File: src/rtl/ucode_seq.sv
// Microcode address sequencer: registered ROM address, next-address selection
// from the sequencing field, 2-deep return stack and start/busy/done handshake.
//
// state | meaning
// IDLE  | waiting for start; rom_addr parked
// RUN   | stepping microcode words; busy asserted
module ucode_seq #(
  parameter int AW = 9,
  parameter int SD = 2
) (
  input  logic          clk,
  input  logic          reset_l,
  input  logic          start,
  input  logic [AW-1:0] entry_addr,
  input  logic          hold,
  input  logic [2:0]    u_seq,
  input  logic [AW-1:0] u_jaddr,
  input  logic          br_bit1,
  input  logic          br_bit0,
  output logic [AW-1:0] rom_addr,
  output logic          ucode_busy,
  output logic          ucode_done,
  output logic          stk_err
);

  typedef enum logic {IDLE = 1'b0, RUN = 1'b1} state_t;

  localparam logic [1:0] PTR_FULL = 2'(SD);

  state_t        state_q, state_d;
  logic [AW-1:0] rom_addr_q, rom_addr_d;
  logic          done_q, done_d;
  logic          err_q, err_d;
  logic [1:0]    ptr_q, ptr_d;
  logic [AW-1:0] stk_q [SD];
  logic [AW-1:0] stk_d [SD];
  logic [AW-1:0] addr_inc;
  logic [AW-1:0] stk_top;

  assign addr_inc = rom_addr_q + AW'(1);
  // pointer is 1 or 2 whenever a pop is legal, so the top sits at ptr-1
  assign stk_top  = (ptr_q == PTR_FULL) ? stk_q[1] : stk_q[0];

  always_comb begin
    state_d    = state_q;
    rom_addr_d = rom_addr_q;
    done_d     = 1'b0;
    err_d      = err_q;
    ptr_d      = ptr_q;
    stk_d      = stk_q;
    case (state_q)
      IDLE: begin
        if (start) begin
          rom_addr_d = entry_addr;
          err_d      = 1'b0;
          ptr_d      = 2'd0;
          state_d    = RUN;
        end
      end
      RUN: begin
        if (!hold) begin
          case (u_seq)
            3'b000, 3'b110, 3'b111: rom_addr_d = addr_inc;
            3'b001: rom_addr_d = u_jaddr;
            3'b010: rom_addr_d = {u_jaddr[AW-1:2], br_bit1, br_bit0};
            3'b011: begin
              if (ptr_q != PTR_FULL) begin
                stk_d[ptr_q[0]] = addr_inc;
                ptr_d           = ptr_q + 2'd1;
              end else begin
                err_d = 1'b1;
              end
              rom_addr_d = u_jaddr;
            end
            3'b100: begin
              if (ptr_q != 2'd0) begin
                rom_addr_d = stk_top;
                ptr_d      = ptr_q - 2'd1;
              end else begin
                err_d      = 1'b1;
                rom_addr_d = addr_inc;
              end
            end
            3'b101: begin
              done_d = 1'b1;
              ptr_d  = 2'd0;
              if (start) begin
                rom_addr_d = entry_addr;
                err_d      = 1'b0;
              end else begin
                rom_addr_d = '0;
                state_d    = IDLE;
              end
            end
          endcase
        end
      end
    endcase
  end

  always_ff @(posedge clk or negedge reset_l) begin
    if (!reset_l) begin
      state_q    <= IDLE;
      rom_addr_q <= '0;
      done_q     <= 1'b0;
      err_q      <= 1'b0;
      ptr_q      <= 2'd0;
      for (int i = 0; i < SD; i++) stk_q[i] <= '0;
    end else begin
      state_q    <= state_d;
      rom_addr_q <= rom_addr_d;
      done_q     <= done_d;
      err_q      <= err_d;
      ptr_q      <= ptr_d;
      stk_q      <= stk_d;
    end
  end

  assign rom_addr   = rom_addr_q;
  assign ucode_busy = (state_q == RUN);
  assign ucode_done = done_q;
  assign stk_err    = err_q;

endmodule

File: config.mk
export PLATFORM = ihp-sg13g2
export DESIGN_NAME = ucode_seq
export DESIGN_NICKNAME = d
export VERILOG_FILES = /design/src/rtl/ucode_seq.sv
export SDC_FILE = /design/constraint.sdc
export NUM_CORES = 1
export LEC_CHECK = 0
export BUFFER_PORTS_ARGS = -buffer_cell sg13g2_buf_2
export CAP_MARGIN = 20
export CORE_ASPECT_RATIO = 1.5
export CORE_MARGIN = 24
export CORE_UTILIZATION = 40
export CTS_CLUSTER_DIAMETER = 80
export CTS_CLUSTER_SIZE = 5
export DETAILED_ROUTE_END_ITERATION = 10
export SYNTH_ARGS = -nofsm -noshare
export SYNTH_HDL_FRONTEND = slang
export SYNTH_SLANG_ARGS = --single-unit
File: constraint.sdc
create_clock -name clk -period 2.85 [get_ports clk]
set_input_delay 0.285 -clock clk [delete_from_list [all_inputs] [get_ports clk]]
set_output_delay 0.285 -clock clk [all_outputs]
set_load 0.05 [all_outputs]
# ---- Word-level counts from Yosys, hierarchy flattened
# Cells that the tools add are included.
dict set report word_totals {
  regBits 32
  output_inout_bits 12
}
dict set report op_classes {
  addsub 3
  magnitude_cmp 2
  n_eq_ne 16
  mux 29
  bitwise 3
  n_reduce_logical 9
}
# cell count
set ops {}
lappend ops {{$mux W9} 6}
lappend ops {{$pmux W9 S5} 1}
lappend ops {{$bwmux W18} 1}
lappend ops {{$pmux W9 S2} 1}
lappend ops {{$eq A3 B3 Y1 const B} 4}
lappend ops {{$ne A3 B3 Y1 const B} 4}
lappend ops {{$mux W1} 10}
lappend ops {{$add A9 B1 Y9 const B} 1}
lappend ops {{$demux W9 S1} 1}
lappend ops {{$mux W2} 4}
lappend ops {{$reduce_and A4 Y1} 2}
lappend ops {{$eq A3 B2 Y1 const B} 2}
lappend ops {{$ne A2 B2 Y1 const B} 3}
lappend ops {{$pmux W2 S3} 1}
lappend ops {{$reduce_and A5 Y1} 1}
lappend ops {{$ne A4 B1 Y1 const B} 1}
lappend ops {{$pmux W1 S2} 2}
lappend ops {{$pmux W2 S2} 1}
lappend ops {{$eq A3 B1 Y1 const B} 1}
lappend ops {{$logic_not A3 Y1} 1}
lappend ops {{$pmux W1 S3} 1}
lappend ops {{$reduce_or A3 Y1} 1}
lappend ops {{$add A2 B1 Y2 const B} 1}
lappend ops {{$eq A2 B2 Y1 const B} 1}
lappend ops {{other kinds (9)} 10}

# ---- Logic depth before layout (Yosys ltp)
# Gate-level depths: netlist of run 1.
dict set report logic_depth {
  ltp_word 6
  depth_mapped 7
  ltp_nobuf 5
}

# ---- Worst setup path before layout of run 1
# OpenSTA, ideal clock, no wires.
dict set report synth_path {
  path_type {register -> register}
  from {register state_q (netlist: ucode_busy)}
  to {register ptr_q[1]}
  setup_ps 117
  arrival_time_ps 1106
  path_slack_ps 1627
  stages_incl_launch_ff 6
  path_buffers 0
  path_cell_list {dfrbpq_1 -> nor2b_2 -> a21oi_1 -> a221oi_1 -> and4_1 -> a21o_1}
}
dict set report synth_via {
  elab_chain_len 3
  word_cells_on_any_way 8
}
# item line
set synth_lines {}
lappend synth_lines {{start: declaration} 30} ;# state_t state_q, state_d;
lappend synth_lines {{start signal: assignment} 110} ;# state_q <= state_d;
lappend synth_lines {{$not A1 Y1} --}
lappend synth_lines {{$ne A2 B2 Y1 (no line)} --}
lappend synth_lines {{$reduce_and A5 Y1 (no line)} --}
lappend synth_lines {{end signal: assignment} 114} ;# ptr_q <= ptr_d;
lappend synth_lines {{end: declaration} 34} ;# logic [1:0] ptr_q, ptr_d;
# Parallel ways exist; a longest one is shown, timed or not.
# A chain may end at the register's enable or synchronous reset.

# ---- Final worst setup path of run 1
dict set report layout_path {
  from {register ptr_q[0]}
  to {register rom_addr_q[0] (netlist: rom_addr[0])}
}
dict set report layout_via {
  elab_chain_len 6
  word_cells_on_any_way 7
}
# item line
set layout_lines {}
lappend layout_lines {{$eq A2 B2 Y1} 42} ;# assign stk_top = (ptr_q == PTR_FULL) ? stk_q[1] : stk_q[0];
lappend layout_lines {{$mux W9} 42}
lappend layout_lines {{$mux W9 *} 76} ;# if (ptr_q != 2'd0) begin
lappend layout_lines {{$pmux W9 S5 *} 62} ;# case (u_seq)
lappend layout_lines {{$mux W9 *} 61} ;# if (!hold) begin
lappend layout_lines {{$pmux W9 S2 *} 51} ;# case (state_q)
lappend layout_lines {{end signal: assignment} 111} ;# rom_addr_q <= rom_addr_d;
lappend layout_lines {{end: declaration} 31} ;# logic [AW-1:0] rom_addr_q, rom_addr_d;
# Mark *: on every way between the ends. The rest lies on a longest branch, timed or not. The select of a mux whose other input is x is not followed.

==> results of run 1 <==
## final timing paths
| path | slack (ns) | end | startpoint |
|---|---|---|---|
| worst max-delay path | 1.37 | rom_addr[0] | ptr_q[0] |
| worst min-delay path | 0.24 | rom_addr[7] | reset_l |
| worst max register to register | 1.37 | rom_addr[0] | ptr_q[0] |
| worst min register to register | 0.30 | stk_q[7] | stk_q[7] |
| max in group asynchronous | 2.04 | stk_q[11] | reset_l |
| min in group clk | 0.27 | rom_addr[6] | entry_addr[6] |
## cell families (layout without fill, tap and decap cells)
family,Yosys count,after routing,synth area share (%)
compound gates,65,65,20.4
simple gates,82,82,21.8
flops,32,32,46.4
xor+xnor,8,8,3.44
buf+inv,29,83,5.80
mux,4,4,2.15
## cells in the final DEF (no fill, tap or decap), types with 2 or more instances in the layout
master / n
a21o_1: 6
a21oi_1: 21
a221oi_1: 10
a22oi_1: 13
and2_1: 3
and3_1: 2
and4_1: 4
buf_1: 18
buf_2: 38
buf_4: 9
dfrbpq_1: 32
inv_1: 18
mux2_1: 4
nand2_1: 10
nand2b_1: 8
nand3_1: 9
nand3b_1: 2
nand4_1: 3
nor2_1: 27
nor2b_1: 4
nor2b_2: 4
nor3_1: 4
o21ai_1: 15
xnor2_1: 7
## layout make-up
| class | count | area, um2 | area share (%) |
|---|---|---|---|
| flip-flops and latches | 32 | 1570 | 40.4 |
| repair buffers | 56 | 475 | 12.2 |
| multi-input cells | 159 | 1610 | 41.5 |
| clock buffers | 9 | 131 | 3.36 |
| inverters | 18 | 98.0 | 2.52 |
## cell usage after synthesis, types with 6 or more instances
master / count
a21o_1: 6
a21oi_1: 21
a221oi_1: 10
a22oi_1: 13
buf_2: 6
dfrbpq_1: 32
inv_1: 18
nand2_1: 10
nand2b_1: 8
nand3_1: 9
nor2_1: 27
o21ai_1: 15
xnor2_1: 7
## worst max-delay path, cell delays in order, from the launching register on
cell      delay [ns]
dfrbpq_1        0.21
buf_1           0.16
or2_1           0.13
a221oi_1        0.48
and2_1          0.21
a221oi_1        0.07
o21ai_1         0.09
## power breakdown
group	total, mW	switching [mW]	internal (mW)
Sequential	0.922	0.0841	0.838
Clock	0.218	0.103	0.115
Combinational	0.449	0.265	0.184
## registers in the layout, summed over array words and instances, names as in the netlist
signal      cells
rom_addr        9
ucode_done      1
ptr_q           2
stk_q          18
ucode_busy      1
stk_err         1
## per-layer routing
metal	GRT usage, %	up-vias	routed length [um]
Metal1	-	909	-
Metal2	14.4	818	4180
Metal3	8.11	27	3210
Metal4	0	2	185
Metal5	0	-	3
## stage by stage
| stage | hold WS [ns] | total power, mW | setup slack [ns] | cells |
|---|---|---|---|---|
| detailed placement | 0.294 | 1.38 | 1.38 | 265 |
| global route | 0.212 | 1.68 | 1.23 | 274 |
| CTS | 0.230 | 1.60 | 1.37 | 274 |
| finish | 0.244 | 1.59 | 1.37 | 274 |
| floorplan | 0.281 | 1.23 | 1.63 | 220 |
| global placement | 0.291 | 1.37 | 1.40 | 265 |
==> impl_metrics.env, run 1 <==
export IMPL_ant_nets=0
export IMPL_skew_ns=0.00661
export IMPL_maxSlewViolCount=0
export IMPL_dieWidth_um=123
export IMPL_die_h_um=161
export IMPL_port_buffers=38
export IMPL_synth_avg_cell_area_um2=15.3
export IMPL_grt_pass1_wl_mm=11.6
export IMPL_grt_antenna_before_repair=0
export IMPL_syn_area_um2=3380
export IMPL_synth_largest_area_cell="dfrbpq_1"
export IMPL_coreArea_um2=8210
export IMPL_rows=29
export IMPL_viasPerCell=6.41
export IMPL_grt_pass1_vias=1765
export IMPL_post_cts_resized=0
export IMPL_drv_fanout=0
export IMPL_postCtsSetupRepairBufs=0
export IMPL_drive_gt1_share_pct=19.0
export IMPL_cts_buffers=9
export IMPL_synth_cell_types=27
export IMPL_track_usage_pct=5.43
export IMPL_ys_seq_elements=32
export IMPL_cts_sinks=32
export IMPL_htreeDepth=3
export IMPL_drc_errors=0
export IMPL_path_max_fanout=8
export IMPL_synthTopCellsByArea="dfrbpq_1, nor2_1, a21oi_1, a221oi_1, a22oi_1"
export IMPL_tapcell_inserted=0
export IMPL_nNetsFinal=303
export IMPL_min_period_over_period_pct=51.9
export IMPL_area_growth_pct=15.0
export IMPL_die_area_um2=19700
export IMPL_dp_hpwl_mm=6.23
export IMPL_routed_wl_mm=7.58
export IMPL_n_fill_cell=520
export IMPL_start_kind="flip-flop"
export IMPL_hp_class="in2async"
export IMPL_cp_required_ns=2.94
export IMPL_synth_top_flop_cell="dfrbpq_1"
export IMPL_grt_overflow_total=0
export IMPL_clockBufferDepth=2
export IMPL_finish_utilization_pct=47.3
export IMPL_criticalPathCategory="reg2reg"
export IMPL_synth_top_cell_area_share_pct=46.4
export IMPL_report_final_hold_viol_count=0
export IMPL_worstMarginPinSlew_ns=0.572
export IMPL_diodes=0
export IMPL_relSlewSlack_pct=77.2
export IMPL_vias=1756
export IMPL_dpl_cell_area_um2=3750
export IMPL_synthCells=220
export IMPL_cp_end_kind="flip-flop"
export IMPL_reg2reg_depth=6
export IMPL_power_density_nw_per_um2=409
export IMPL_arrival_ns=1.57
export IMPL_setup_viol=0
export IMPL_leakage_nw=284
export IMPL_post_route_min_period_ns=1.48
export IMPL_initial_core_util_pct=41.1
export IMPL_path_clk_slew_ns=0.04
export IMPL_cts_tree="done"
export IMPL_postCtsHoldBufs=0
export IMPL_cts_root_buf="buf_4"
export IMPL_ios=39
export IMPL_final_cell_area_um2=3880
export IMPL_synth_nets=247
export IMPL_yosysSeqAreaShare_pct=46.4
export IMPL_finalSetupTns_ns=0
export IMPL_drt_first_pass_iters=4
export IMPL_fmaxAchievable_ghz=0.676
export IMPL_gp_congestion=0.525
export IMPL_clk_latency_ns=0.22
export IMPL_avgRoutedWirePerCell_um=27.6
export IMPL_dr_first_iter_drc_count=106
export IMPL_yosys_warnings=1
export IMPL_maxCapViolCount=0
export IMPL_ir_worst_vdd_mv=4.55
export IMPL_status="finished clean"
export IMPL_rsz0062_at_grt="false"
export IMPL_grt_max_degree=9
No activity file was read; power rests on OpenSTA's default activity.
==> inputs of run 2 (changes only) <==
--- a/config.mk
+++ b/config.mk
@@ -5,6 +5,7 @@
 export SDC_FILE = /design/constraint.sdc
 export NUM_CORES = 1
 export LEC_CHECK = 0
+export ABC_AREA = 1
 export BUFFER_PORTS_ARGS = -buffer_cell sg13g2_buf_2
 export CAP_MARGIN = 20
 export CORE_ASPECT_RATIO = 1.5
==> constraint.sdc (replaced) <==
create_clock -name clk -period 1.48 [get_ports clk]
set_input_delay 0.148 -clock clk [delete_from_list [all_inputs] [get_ports clk]]
set_output_delay 0.148 -clock clk [all_outputs]
set_load 0.05 [all_outputs]
==> run 2 against run 1 <==
Die area grew 1.1%. Sequential power grew 91%. Hold slack lost 0.17 ns. Total power grew 90%. Largest power group unchanged. Fmax grew 19%. Global-route usage shrank 0.16 points. Area after synthesis grew 1.6%. Worst setup slack lost 1.1 ns. Via count shrank 2.2%. Combinational power grew 85%. Cell area grew 2.8%. Clock power grew 91%.
==> impl_metrics.env, run 2 <==
export IMPL_clk_latency_ns=0.22
export IMPL_criticalPathCategory="reg2reg"
export IMPL_cp_num_cells=9
export IMPL_dpl_cell_area_um2=3850
export IMPL_post_route_min_period_ns=1.24
export IMPL_pwr_share_seq_pct=58.6
export IMPL_synth_largest_area_cell="dfrbpq_1"
export IMPL_cp_end_kind="flip-flop"
export IMPL_diodes=0
export IMPL_ir_worst_vdd_mv=4.06
export IMPL_r2r_end="stk_q[17]"
export IMPL_ios=39
export IMPL_p_total_mw=3.01
export IMPL_drive_gt1_share_pct=27.7
export IMPL_synth_cell_types=27
export IMPL_syn_area_um2=3430
export IMPL_endpoint="stk_q[17]"
export IMPL_ys_seq_elements=32
export IMPL_path_cells="inv_1, nor3_2, inv_2, nor2_2, inv_2, nor2_2, buf_1, nor2_2, a21oi_2"
export IMPL_grt_antenna_before_repair=0
export IMPL_dp_hpwl_mm=5.92
export IMPL_drt_first_pass_iters=4
export IMPL_viasPerCell=5.94
export IMPL_wl_metal2_mm=3.82
export IMPL_min_period_over_period_pct=84.0
export IMPL_crit_family="buffers and inverters"
export IMPL_cp_num_buf_inv=4
export IMPL_tapcell_inserted=0
export IMPL_final_common_cell="buf_2"
export IMPL_grt_overflow_total=0
export IMPL_rows=29
export IMPL_drc_errors=0
export IMPL_die_area_um2=20000
export IMPL_n_fill_cell=521
export IMPL_cts_tree="done"
export IMPL_die_h_um=161
export IMPL_p_int_mw=2.18
export IMPL_maxCapViolCount=0
export IMPL_worstMarginPinSlew_ns=0.465
export IMPL_cts_root_buf="buf_4"
export IMPL_ant_nets=0
export IMPL_coreArea_um2=8260
export IMPL_routed_wl_mm=7.13
export IMPL_vias=1717
export IMPL_power_share_clock_pct=13.8
export IMPL_hp_class="in2reg"
export IMPL_yosys_warnings=1
export IMPL_cpPeakStageDelay_ns=0.25
export IMPL_cp_common_cell="nor2_2"
export IMPL_setup_viol=0
export IMPL_synth_avg_cell_area_um2=15.2
export IMPL_path_clk_slew_ns=0.04
export IMPL_htreeDepth=3
export IMPL_maxSlewViolCount=0
export IMPL_avgRoutedWirePerCell_um=24.7
export IMPL_finish_utilization_pct=48.4
export IMPL_yosysSeqAreaShare_pct=45.7
export IMPL_track_usage_pct=5.27
export IMPL_worst_path_max_delay_cell="dfrbpq_1"
export IMPL_start_kind="flip-flop"
export IMPL_swShare_pct=27.6
export IMPL_gp_congestion=0.506
export IMPL_power_density_nw_per_um2=754
export IMPL_port_buffers=38
export IMPL_grt_pass1_vias=1677
export IMPL_synthTopCellsByArea="dfrbpq_1, a22oi_1, nor2_1, nand2_1, inv_1"
export IMPL_wl_metal3_mm=2.77
export IMPL_post_synth_top_count_cell="dfrbpq_1"
export IMPL_reg2reg_depth=9
export IMPL_reg2reg_slack_ns=0.24
export IMPL_power_frac_comb_pct=27.6
export IMPL_final_cell_area_um2=4000
export IMPL_synth_nets=252
export IMPL_initial_core_util_pct=41.5
export IMPL_rsz0062_at_grt="false"
export IMPL_final_cell_mix="buf_2, dfrbpq_1, inv_1"
export IMPL_top_register="stk_q"
export IMPL_synthTopCellsByCount="dfrbpq_1, inv_1, nor2_1"
export IMPL_fmaxAchievable_ghz=0.805
export IMPL_status="finished clean"
export IMPL_r2r_start="ucode_busy"
export IMPL_finalSetupTns_ns=0
export IMPL_grt_pass1_wl_mm=11.3
export IMPL_path_max_fanout=7
export IMPL_grt_max_degree=9
export IMPL_clockBufferDepth=2
export IMPL_dieWidth_um=124
export IMPL_skew_ns=0.00599
export IMPL_dr_first_iter_drc_count=98
export IMPL_min_from="hold"
export IMPL_switchingPower_mw=0.830
export IMPL_report_final_hold_viol_count=0
export IMPL_synth_top_flop_cell="dfrbpq_1"
export IMPL_cts_buffers=9
export IMPL_largest_reg_flops=18
export IMPL_drv_fanout=0
export IMPL_synthCells=225
export IMPL_nNetsFinal=318
export IMPL_wl_metal4_um=545
export IMPL_cts_sinks=32
export IMPL_synth_top_cell_area_share_pct=45.7
export IMPL_cp_required_ns=1.58
export IMPL_relSlewSlack_pct=81.5
export IMPL_area_growth_pct=16.4
export IMPL_arrival_ns=1.34
export IMPL_leakage_nw=281
export IMPL_cp_startpoint="ucode_busy"
-- run 2: cell count changes after synthesis, sizes merged, moves of 4 or more --
cell    previous run  this run
a21o               6         1
a221oi            10         1
a22oi             13        17
and4               4         0
buf               11         7
inv               18        30
nand2             10        27
nor2              27        31
nor2b              8         1
o21ai             15         9
-- run 2: metal layers --
layer | vias up | global-route usage [%] | share of wire (%)
Metal1 | 914 | - | -
Metal2 | 738 | 15.2 | 54
Metal3 | 65 | 6.91 | 39
Metal4 | 0 | 0 | 7.6
Metal5 | - | 0 | 0
-- run 2: worst min path at each step --
stage / end / slack [ns] / cells past startpoint
floorplan: ucode_done / 0.21 / 1
global placement: stk_err / 0.29 / 2
detailed placement: stk_err / 0.29 / 2
CTS: ucode_done / 0.06 / 2
global route: ucode_done / 0.06 / 2
finish: ucode_done / 0.08 / 2
-- run 2: logic make-up after synthesis --
| logic type | Yosys count | share of synthesized area, % |
|---|---|---|
| simple gates | 89 | 22.7 |
| compound gates | 52 | 16.3 |
| buf+inv | 37 | 8.20 |
| flops | 32 | 45.7 |
| xor+xnor | 8 | 3.39 |
| mux | 7 | 3.70 |
-- run 2: power groups by stage --
stage | Combinational [mW] | Sequential [mW] | Clock (mW)
after floorplan | 0.542 | 1.82 | 0
after global placement | 0.824 | 1.78 | 0
after detailed placement | 0.828 | 1.79 | 0
after CTS | 0.832 | 1.77 | 0.432
after global routing | 0.923 | 1.81 | 0.477
final | 0.831 | 1.76 | 0.416
-- run 2: repair_timing --
item / CTS / global route
setup endpoints to repair: 0 / 3
gates resized for setup: 0 / 2
setup buffers: 0 / 0
hold buffers: 0 / 0
-- run 2: metrics by stage --
stage	hold slack [ns]	setup WS [ns]	instances
2_1_floorplan	0.208	0.233	225
3_3_place_gp	0.289	0.145	280
3_5_place_dp	0.290	0.140	280
4_1_cts	0.0644	0.141	289
5_1_grt	0.0550	0.0786	289
6_report	0.0770	0.237	289
-- run 2: final cells by class --
cell class	instances	area [um2]	share of cell area [%]
Clock buffer	9	131	3.27
Inverter	30	180	4.50
Timing Repair Buffer	62	521	13.0
Multi-Input combinational cell	156	1600	40.0
Sequential cell	32	1570	39.2
-- run 2: worst reg2reg max path: cells and delay by family (launching register included) --
kind,cells,stage delay [ns]
flops,1,0.25
buf+inv,4,0.44
compound gates,1,0.05
simple gates,4,0.38
==> inputs of run 3 (changes only) <==
==> constraint.sdc (replaced) <==
create_clock -name clk -period 1.2 [get_ports clk]
set_input_delay 0.12 -clock clk [delete_from_list [all_inputs] [get_ports clk]]
set_output_delay 0.12 -clock clk [all_outputs]
set_load 0.05 [all_outputs]
==> run 3 against run 2 <==
Via count is 2.9% higher. Combinational power is 32% higher. Non-clock buffer count is 6 higher. Fmax is 8.8% higher. Global-route usage hardly changed. Critical endpoint is now rom_addr[8].
==> impl_metrics.env, run 3 (same netlist as run 2, synthesis figures left out) <==
export IMPL_ios=39
export IMPL_maxCapViolCount=0
export IMPL_cts_sinks=32
export IMPL_criticalPathCategory="reg2reg"
export IMPL_dr_first_iter_drc_count=109
export IMPL_drive_gt1_share_pct=32.5
export IMPL_swShare_pct=27.7
export IMPL_start_kind="flip-flop"
export IMPL_drc_errors=0
export IMPL_diodes=0
export IMPL_rsz0062_at_grt="true"
export IMPL_coreArea_um2=8260
export IMPL_setup_viol=0
export IMPL_track_usage_pct=5.30
export IMPL_reg2reg_slack_ns=0.06
export IMPL_worst_path_max_delay_cell="dfrbpq_2"
export IMPL_drt_first_pass_iters=4
export IMPL_power_density_nw_per_um2=928
export IMPL_port_buffers=38
export IMPL_finish_utilization_pct=50.5
export IMPL_hp_class="in2reg"
export IMPL_fmaxAchievable_ghz=0.875
export IMPL_skew_ns=0.00712
export IMPL_grt_antenna_before_repair=0
export IMPL_initial_core_util_pct=41.5
export IMPL_final_common_cell="buf_2"
export IMPL_viasPerCell=5.85
export IMPL_place_inst=281
export IMPL_htreeDepth=3
export IMPL_ant_nets=0
export IMPL_avgRoutedWirePerCell_um=24.5
export IMPL_area_growth_pct=21.5
export IMPL_arrival_ns=1.25
export IMPL_layout_cells_non_filler=302
export IMPL_pwr_share_seq_pct=55.9
export IMPL_finalSetupTns_ns=0
export IMPL_tapcell_inserted=0
export IMPL_p_int_mw=2.80
export IMPL_path_max_fanout=4
export IMPL_relSlewSlack_pct=91.9
export IMPL_top_register="stk_q"
export IMPL_postCtsHoldBufs=0
export IMPL_worst_slack_ns=0.0573
export IMPL_ir_worst_vdd_mv=8.68
export IMPL_leakage_nw=272
export IMPL_path_clk_slew_ns=0.04
export IMPL_status="finished clean"
export IMPL_routed_wl_mm=7.39
export IMPL_maxSlewViolCount=0
export IMPL_whs_ns=0.0516
export IMPL_drv_fanout=0
export IMPL_gp_congestion=0.491
export IMPL_clk_latency_ns=0.23
export IMPL_switchingPower_mw=1.07
export IMPL_cpPeakStageDelay_ns=0.22
export IMPL_cts_root_buf="buf_4"
export IMPL_power_frac_comb_pct=28.4
export IMPL_p_total_mw=3.87
export IMPL_cp_common_cell="nand2_2"
export IMPL_die_area_um2=20000
export IMPL_nNetsFinal=324
export IMPL_report_final_hold_viol_count=0
export IMPL_dp_hpwl_mm=6.08
export IMPL_cp_end_kind="flip-flop"
export IMPL_cts_buffers=9
export IMPL_dieWidth_um=124
export IMPL_path_cells="nand2_2, nor3_2, nand3_1, nor2b_2, nand3_1, nand2_2, nand2_2, nand2_2, nand2_2, a21oi_2"
export IMPL_grt_pass1_wl_mm=11.5
export IMPL_dpl_cell_area_um2=3910
export IMPL_grt_pass1_vias=1819
export IMPL_min_period_over_period_pct=95.2
export IMPL_power_share_clock_pct=15.7
export IMPL_grt_max_degree=9
export IMPL_worstMarginPinSlew_ns=0.203
export IMPL_rows=29
export IMPL_cts_tree="done"
export IMPL_pre_cts_ws_ns=0.0124
export IMPL_final_cell_mix="buf_2, buf_1, dfrbpq_1"
export IMPL_clockBufferDepth=2
export IMPL_final_cell_area_um2=4170
export IMPL_post_route_min_period_ns=1.14
export IMPL_vias=1766
export IMPL_die_h_um=161
export IMPL_largest_reg_flops=18
export IMPL_grt_overflow_total=0
export IMPL_cp_required_ns=1.31
## run 3: worst paths after layout
kind,startpoint,to,cells after the start
min reg2reg,stk_err,stk_err,2
min in group asynchronous,reset_l,stk_q[4],1
min,hold,ucode_done,2
max,rom_addr[1],rom_addr[8],10
max in group asynchronous,reset_l,stk_q[15],2
max reg2reg,rom_addr[1],rom_addr[8],10
## run 3: repair_timing
item | 4_1_cts | 5_1_grt
setup endpoints to repair | 0 | 14
resized for setup | 0 | 11
setup buffers | 0 | 5
## run 3: cell type report
type | instances | area (um2)
timing repair buffer | 68 | 611
clock buffer | 16 | 181
sequential | 32 | 1570
multi-input combinational | 156 | 1620
fill | 515 | 4090
inverter | 30 | 181
## run 3: worst max-delay path: cells and delay by family, from the launching register on
kind,cells,cell delay [ns]
simple gates,9,0.74
flops,1,0.22
compound gates,1,0.07
## run 3: power groups by stage
stage / clock (mW) / sequential (mW) / combinational, mW
after global placement: 0 / 2.18 / 1.05
after global routing: 0.670 / 2.20 / 1.21
after detailed placement: 0 / 2.19 / 1.05
after CTS: 0.623 / 2.17 / 1.06
after floorplan: 0 / 2.26 / 0.668
final: 0.607 / 2.16 / 1.10
## run 3: metal layers
layer   vias to the layer above  global-route usage [%]  routed length (um)
Metal1                      935                       -                   -
Metal2                      811                    14.9                4420
Metal3                       20                    7.28                2890
Metal4                        0                       0                  81
Metal5                        -                       0                   0
